[config.mk]
export PLATFORM = ihp-sg13g2
export DESIGN_NAME = wb_arbiter
export DESIGN_NICKNAME = d
export VERILOG_FILES = /design/src/rtl/wb_arbiter.sv
export SDC_FILE = /design/constraint.sdc
export NUM_CORES = 1
export LEC_CHECK = 0
export CORE_ASPECT_RATIO = 1.4
export CORE_UTILIZATION = 68
export DETAILED_ROUTE_END_ITERATION = 8
export DONT_BUFFER_PORTS = 1
export PLACE_DENSITY = 0.91
export SLEW_MARGIN = 20
export SYNTH_ARGS = -nofsm -noshare
export SYNTH_HDL_FRONTEND = slang
export SYNTH_SLANG_ARGS = --single-unit
export TNS_END_PERCENT = 100
[constraint.sdc]
create_clock -name clock -period 4.7 [get_ports clock]
set_input_delay 0.705 -clock clock [delete_from_list [all_inputs] [get_ports clock]]
set_output_delay 0.705 -clock clock [all_outputs]
set_load 0.02 [all_outputs]
[src/rtl/wb_arbiter.sv]
// rtl/wb_arbiter.sv - round-robin EXU/LSU writeback arbiter with pending-write scoreboard
module wb_arbiter #(
    parameter int REG_NUM_WIDTH = 5,
    parameter int REG_WIDTH     = 32
) (
    input  logic                     clock,
    input  logic                     reset,
    input  logic                     ioIssue_en,
    input  logic [REG_NUM_WIDTH-1:0] ioIssue_rd,
    input  logic                     ioExu_valid,
    output logic                     ioExu_ready,
    input  logic [REG_NUM_WIDTH-1:0] ioExu_rd,
    input  logic [REG_WIDTH-1:0]     ioExu_data,
    input  logic                     ioLsu_valid,
    output logic                     ioLsu_ready,
    input  logic [REG_NUM_WIDTH-1:0] ioLsu_rd,
    input  logic [REG_WIDTH-1:0]     ioLsu_data,
    output logic                     ioRD_en,
    output logic [REG_NUM_WIDTH-1:0] ioRD_addr,
    output logic [REG_WIDTH-1:0]     ioRD_data,
    input  logic [REG_NUM_WIDTH-1:0] ioQuery_rs1,
    input  logic [REG_NUM_WIDTH-1:0] ioQuery_rs2,
    output logic                     ioQuery_rs1_busy,
    output logic                     ioQuery_rs2_busy,
    output logic                     ioWbErr
);
    localparam int NREG = 1 << REG_NUM_WIDTH;

    typedef enum logic {
        CH_EXU = 1'b0,
        CH_LSU = 1'b1
    } chan_t;

    logic [NREG-1:0]          r_pend;
    chan_t                    r_last;
    logic                     r_rd_en;
    logic [REG_NUM_WIDTH-1:0] r_rd_addr;
    logic [REG_WIDTH-1:0]     r_rd_data;
    logic                     r_err;

    logic                     w_exu_ready;
    logic                     w_lsu_ready;
    logic                     w_exu_acc;
    logic                     w_lsu_acc;
    logic                     w_acc;
    chan_t                    w_grant;
    logic [REG_NUM_WIDTH-1:0] w_rd;
    logic [REG_WIDTH-1:0]     w_data;
    logic                     w_rd_nz;
    logic                     w_err_set;
    logic [NREG-1:0]          w_pend_nxt;

    // A channel's ready never looks at its own valid, so on a tie exactly one side is granted.
    assign w_exu_ready = !ioLsu_valid || (r_last == CH_LSU);
    assign w_lsu_ready = !ioExu_valid || (r_last == CH_EXU);
    assign w_exu_acc   = ioExu_valid && w_exu_ready;
    assign w_lsu_acc   = ioLsu_valid && w_lsu_ready;
    assign w_acc       = w_exu_acc || w_lsu_acc;
    assign w_grant     = w_lsu_acc ? CH_LSU : CH_EXU;
    assign w_rd        = w_lsu_acc ? ioLsu_rd : ioExu_rd;
    assign w_data      = w_lsu_acc ? ioLsu_data : ioExu_data;
    assign w_rd_nz     = (w_rd != '0);
    assign w_err_set   = w_acc && w_rd_nz && !r_pend[w_rd];

    // Clear on writeback first, then set on issue so a same-cycle new producer wins.
    always_comb begin
        w_pend_nxt = r_pend;
        if (w_acc && w_rd_nz) begin
            w_pend_nxt[w_rd] = 1'b0;
        end
        if (ioIssue_en && (ioIssue_rd != '0)) begin
            w_pend_nxt[ioIssue_rd] = 1'b1;
        end
        w_pend_nxt[0] = 1'b0;
    end

    always_ff @(posedge clock or posedge reset) begin
        if (reset) begin
            r_pend    <= '0;
            r_last    <= CH_LSU;
            r_rd_en   <= 1'b0;
            r_rd_addr <= '0;
            r_rd_data <= '0;
            r_err     <= 1'b0;
        end else begin
            r_pend  <= w_pend_nxt;
            r_rd_en <= w_acc && w_rd_nz;
            if (w_acc) begin
                r_last    <= w_grant;
                r_rd_addr <= w_rd;
                r_rd_data <= w_data;
            end
            if (w_err_set) begin
                r_err <= 1'b1;
            end
        end
    end

    assign ioExu_ready      = w_exu_ready;
    assign ioLsu_ready      = w_lsu_ready;
    assign ioRD_en          = r_rd_en;
    assign ioRD_addr        = r_rd_addr;
    assign ioRD_data        = r_rd_data;
    assign ioQuery_rs1_busy = r_pend[ioQuery_rs1];
    assign ioQuery_rs2_busy = r_pend[ioQuery_rs2];
    assign ioWbErr          = r_err;
endmodule
==> reports/metrics.cfg, run 1 <==
[status]
status = complete, but fails checks
failing_checks = fanout limit

[sta]
report.final.setup_viol = 0
worst-slew-pin-transition_ps = 397
clock_skew_ps = 9.57
finalMaxSlewViolations = 0
fmax_mhz = 494
timing.final.crit_period_ps = 2020
final.period_utilization_pct = 43.1
timing.slew.headroom_pct = 84.2
rsz0062_at_grt = no
max_fanout_violation_count = 1
hold_viol = 0
setup_tns_after_final_layout_ps = 0

[clock_tree]
clock_latency_ps = 330
post-cts-setup-buffer-count = 0
ctsHoldBuffers = 0
cts_inserted_buffers = 17
cts_htree_levels = 4
clk_path_buf_depth = 2
cts_sinks = 71
cts_resized = 0
clkTransAtPathRegs_ps = 30
tritoncts = built
cts_root_buf = sg13g2_buf_4

[global_routing]
global_route_usage_sum_pct = 11.7
first_global_vias = 3491
grt_first_pass_wirelength_mm = 26.7
grt_max_degree = 38
grt_antenna_before_repair = 0
globalRoute.totalOverflow = 0

[yosys]
yosysMostFrequentCell = sg13g2_nor2_1
postSynthCellCount = 470
postSynthAreaPerCell_sq_um = 17.3
fraction_of_synthesized_cell_area_taken_by_the_top_area_cell_type_pct = 42.7
postSynthRegisterBits = 71
synth-seq-area-share_pct = 42.7
synthFlopType = sg13g2_dfrbpq_1
yosysWarnings = 1
yosys-top-cells-area = sg13g2_dfrbpq_1, sg13g2_mux2_1, sg13g2_mux4_1, sg13g2_nor2_1, sg13g2_o21ai_1
synth.distinct_cells = 26
synth.largest_area_cell = sg13g2_dfrbpq_1
leading_post_synthesis_cells_by_instance_count = sg13g2_nor2_1, sg13g2_o21ai_1, sg13g2_dfrbpq_1
synth.cell_area_sq_um = 8140
synth_net_count = 564

[worst_setup_path]
worstReg2RegStart = r_last
timing.critical_path.from_type = input pin
ff2ff_setup_slack_ps = 2890
critical_path_arrival_ps = 1320
path_class = input pin to output pin
ff2ff_path_depth = 9
r2r-end = ioWbErr
critPathMaxFanout = 9
required_time_of_the_critical_path_ps = 3990
critical_path.endpoint_type = output pin

[power]
power.share.switching_pct = 22.5
p_leak_nw = 245
share_of_total_power_in_the_clock_network_pct = 24.1
power.share.sequential_pct = 60.4
combPwrFrac_pct = 15.4
power_switching_mw = 0.397
power.density_cell_area_nw_per_um2 = 210
total_power_mw = 1.77
power.internal_mw = 1.37
vdd_drop_max_v = 0.00327

[finish]
layout-drive-gt1-share_pct = 4.13
area_delta_synth_final_pct = 3.43
antenna_cells_inserted = 0
finalNetCount = 571

[min_path]
worst_hold_path_type = register to register
hold_end = r_pend[5]
worstHoldPathCells = 2
worst_hold_startpoint = r_pend[5]

[drt]
average_routed_wire_per_standard_cell_um = 36.4
num_vias = 3725
wirelength_mm = 17.6
detail_route.first_pass.iterations = 4
drtIter0Drc = 321
drc = 0
vias_per_cell = 7.70
drt.antenna.violating_nets = 0

[die]
die_y_um = 164
core_area_sq_um = 11500
die_width_um = 127
taps = 0
top_level_ports = 137
die_area_sq_um = 21000
initial_core_util_pct = 70.8
floorplan.rows = 33

[run]
cap_violations = 0

[place]
dp_hpwl_mm = 14.1
place.port_buffers = 0
gp_congestion = 0.578

metal layers:
| metal | wire length, um | vias up | track usage [%] |
|---|---|---|---|
| Metal3 | 6610 | 219 | 15.2 |
| Metal4 | 1030 | 0 | 0.225 |
| Metal2 | 10000 | 1739 | 33.6 |
| Metal1 | - | 1767 | - |
| Metal5 | 0 | - | 0 |
power by group through the flow:
stage	Clock, mW	Sequential, mW	Combinational [mW]
after global placement	0	1.07	0.253
after detailed placement	0	1.07	0.268
after CTS	0.433	1.07	0.269
final	0.427	1.07	0.273
after global routing	0.461	1.08	0.296
after floorplan	0	1.04	0.242
worst max path at each step:
stage / startpoint / end / slack, ps / cells after the start
after floorplan: ioQuery_rs1[0] / ioQuery_rs1_busy / 2400 / 6
after global placement: ioExu_valid / ioWbErr / 2470 / 9
after detailed placement: ioExu_valid / ioWbErr / 2450 / 9
after CTS: ioQuery_rs2[2] / ioQuery_rs2_busy / 2670 / 3
after global routing: ioQuery_rs1[0] / ioQuery_rs1_busy / 2640 / 5
final: ioQuery_rs2[2] / ioQuery_rs2_busy / 2680 / 5
stage by stage:
step                      util [%]  setup slack [ps]  cells  instance area, sq um  hold WS [ps]
after floorplan                  -              2400    470                  8140           289
after global placement        69.4              2470    458                  7980           313
after detailed placement      69.4              2450    458                  7980           315
after CTS                     73.2              2670    484                  8420           325
after global routing          73.2              2640    484                  8420           343
final                         73.2              2680    484                  8420           330
sequential cells by signal, summed over array words and instances (netlist names):
register and cells:
ioRD_en 1, r_last 1, ioWbErr 1, r_pend 31
ioRD_addr 5, ioRD_data 32
worst max-delay path, cell delays in order:
cell,delay (ps)
sg13g2_mux2_1,140
sg13g2_nand2_1,40
sg13g2_o21ai_1,50
sg13g2_mux4_1,190
sg13g2_mux2_1,180
area by class of cell:
class / instances / area (sq um)
sequential: 71 / 3480
clock buffer: 17 / 392
clock inverter: 9 / 49.0
timing repair buffer: 24 / 174
inverter: 9 / 49.0
fill: 503 / 3080
multi-input combinational: 354 / 4280
cell usage in the layout (no fill, tap or decap), types with 11 or more instances in the layout:
| master | Yosys | layout |
|---|---|---|
| sg13g2_nand2b_1 | 11 | 11 |
| sg13g2_nor3_1 | 39 | 39 |
| sg13g2_mux2_1 | 56 | 56 |
| sg13g2_inv_1 | 9 | 18 |
| sg13g2_nand2_1 | 13 | 13 |
| sg13g2_buf_8 | 4 | 16 |
| sg13g2_buf_1 | 27 | 24 |
| sg13g2_dfrbpq_1 | 71 | 71 |
| sg13g2_mux4_1 | 25 | 25 |
| sg13g2_nor2_1 | 102 | 102 |
| sg13g2_o21ai_1 | 72 | 72 |
logic make-up after synthesis:
logic type | synth area share [%]
flops | 42.7
compound gates | 8.78
simple gates | 19.6
buf+inv | 4.72
mux | 24.2
Note: power is estimated with default switching activity, not from simulation.
==> inputs of run 2 (changes only) <==
CORE_UTILIZATION = 63   (was 68)
PLACE_DENSITY = 0.86   (was 0.91)
clock period = 2.1 ns   (was 4.7 ns; I/O delays follow)
==> run 2 against run 1 <==
The flow still finishes with violations (fanout limit). Utilization shrank 6.4 points. Sequential power grew 120%. Hold slack lost 230 ps. Wire length grew 1.0%. Register-to-register slack lost 2400 ps. Clock skew shrank 5.1 ps. Die area grew 6.0%. Setup slack lost 2200 ps. Critical path depth grew 3. Sequential share of layout area shrank 0.11 points. Flip-flop and latch count is the same.
==> reports/metrics.cfg, run 2 (same netlist as run 1, synthesis figures left out) <==
[sta]
finalMaxSlewViolations = 0  ; unchanged
setup_tns_after_final_layout_ps = 0  ; unchanged
report.final.setup_viol = 0  ; unchanged
rsz0062_at_grt = no
fmax_mhz = 606
timing.slew.headroom_pct = 85.6  ; +1.4 points
clock_skew_ps = 4.43  ; -5.15 ps
worst-slew-pin-transition_ps = 362  ; -35.1 ps
final.period_utilization_pct = 78.5
hold_viol = 0  ; unchanged
timing.hold.ws_ps = 104  ; -226 ps
timing.final.crit_period_ps = 1650
max_fanout_violation_count = 1  ; unchanged

[die]
die_width_um = 131  ; +2.8%
core_area_sq_um = 12600  ; +9.9%
floorplan.rows = 35  ; +6.1%
die_area_sq_um = 22200  ; +6.0%
top_level_ports = 137  ; unchanged
taps = 0  ; unchanged
initial_core_util_pct = 64.4  ; -6.4 points
die_y_um = 170  ; +3.1%

[finish]
largest_register_ffs = 32  ; unchanged
area_taken_by_multi_input_logic_gates_sq_um = 4280  ; unchanged
finalNetCount = 574  ; +0.53%
final.fill_count = 562  ; +12%
antenna_cells_inserted = 0  ; unchanged
register_area_sq_um = 3480  ; unchanged
layout-drive-gt1-share_pct = 4.11  ; -0.025 points
layout.cells.most_common = sg13g2_nor2_1
highest_count_cells_in_the_layout_ignoring_fill_and_taps = sg13g2_nor2_1, sg13g2_o21ai_1, sg13g2_dfrbpq_1
area_delta_synth_final_pct = 3.70

[global_routing]
grt_first_pass_wirelength_mm = 27.0  ; +1.1%
grt-busiest-layer = Metal2
groute.layer.metal2.usage_pct = 30.9  ; -2.8 points
globalRoute.totalOverflow = 0  ; unchanged
metal4_usage_pct = 1.60  ; +1.4 points
groute.layer.metal3.usage_pct = 14.6  ; -0.62 points
grt_max_degree = 38  ; unchanged
global_route_usage_sum_pct = 11.1  ; -0.58 points
grt_antenna_before_repair = 0  ; unchanged
first_global_vias = 3582  ; +2.6%

[power]
power.density_cell_area_nw_per_um2 = 470  ; +120%
vdd_drop_max_v = 0.0103  ; +220%
p_leak_nw = 322  ; +32%

[clock_tree]
cts_inserted_buffers = 17  ; unchanged
cts_sinks = 71  ; unchanged
ctsHoldBuffers = 0  ; unchanged
clock_latency_ps = 330  ; about the same
cts_root_buf = sg13g2_buf_4
cts_htree_levels = 4  ; unchanged
clkTransAtPathRegs_ps = 30  ; about the same
clk_path_buf_depth = 2  ; unchanged
cts_resized = 0  ; unchanged
post-cts-setup-buffer-count = 0  ; unchanged
tritoncts = built

[drt]
num_vias = 3745  ; +0.54%
detail_route.first_pass.iterations = 5  ; +1
drc = 0  ; unchanged
vias_per_cell = 7.69  ; about the same
routedLengthmetal2_mm = 9.10  ; -9.1%
route.metal4.wl_mm = 1.81  ; +76%
drt.antenna.violating_nets = 0  ; unchanged
drtIter0Drc = 359  ; +12%
wirelength_mm = 17.8  ; +1.0%
average_routed_wire_per_standard_cell_um = 36.6  ; +0.38%
detailroute.wirelength.metal3_mm = 6.86  ; +3.9%

[worst_setup_path]
critPathSlowestCell = sg13g2_mux2_1
cp.depth = 8  ; +3
worstPathCellList = nand2b_2, and2_1, mux2_1, buf_1, mux4_1, nand2b_1, nand4_1, o21ai_1
required_time_of_the_critical_path_ps = 2310  ; -1680 ps
critical_path_arrival_ps = 1850  ; +530 ps
critPathMaxFanout = 8  ; -1
critical_path.n_buffers_inverters = 1  ; +1
timing.critical_path.from_type = register
path_class = register to register
critical_path.endpoint_type = register
crit_path_max_incr_delay_ps = 300  ; +110 ps
ff2ff_path_depth = 8  ; -1
critical-path-top-delay-family = multiplexers

[status]
status = complete, but fails checks
failing_checks = fanout limit

[place]
place.port_buffers = 0  ; unchanged
dp_hpwl_mm = 14.3  ; +1.2%
gp_congestion = 0.593  ; +2.6%

[min_path]
worstHoldPathCells = 2  ; unchanged
worst_hold_path_type = input pin to register

[run]
cap_violations = 0  ; unchanged

run 2: metal layers:
| metal | share of wire [%] | vias to the layer above |
|---|---|---|
| Metal5 | 0.25 | - |
| Metal4 | 10 | 11 |
| Metal3 | 39 | 229 |
| Metal2 | 51 | 1732 |
| Metal1 | - | 1773 |
run 2: power by group:
part / switching [mW] / internal [mW]
clock network: 0.374 / 0.586
logic: 0.266 / 0.340
registers: 0.258 / 2.14
run 2: final timing paths:
path / slack [ps] / to / startpoint
worst max-delay path: 450 / ioWbErr / r_last
worst min-delay path: 100 / ioRD_data[12] / ioLsu_data[12]
worst max register to register: 450 / ioWbErr / r_last
worst min register to register: 340 / r_pend[3] / r_pend[3]
max in group asynchronous: 1310 / ioRD_addr[4] / reset
min in group asynchronous: 270 / ioRD_data[4] / reset
run 2: metrics by stage:
step / worst slack (ps) / std cells / cell area (sq um) / util (%) / total power, mW
detailed placement: 390 / 461 / 8000 / 63.3 / 3.01
CTS: 457 / 487 / 8440 / 66.8 / 3.97
global placement: 403 / 461 / 8000 / 63.3 / 2.97
floorplan: 339 / 470 / 8140 / - / 2.86
global route: 371 / 487 / 8440 / 66.8 / 4.11
finish: 451 / 487 / 8440 / 66.8 / 3.97
run 2: cell type report:
class                      count  share of cell area (%)
clock buffer                  17                    4.64
clock inverter                 9                   0.580
inverter                       9                   0.580
multi-input combinational    354                    50.7
sequential                    71                    41.2
timing repair buffer          27                    2.32
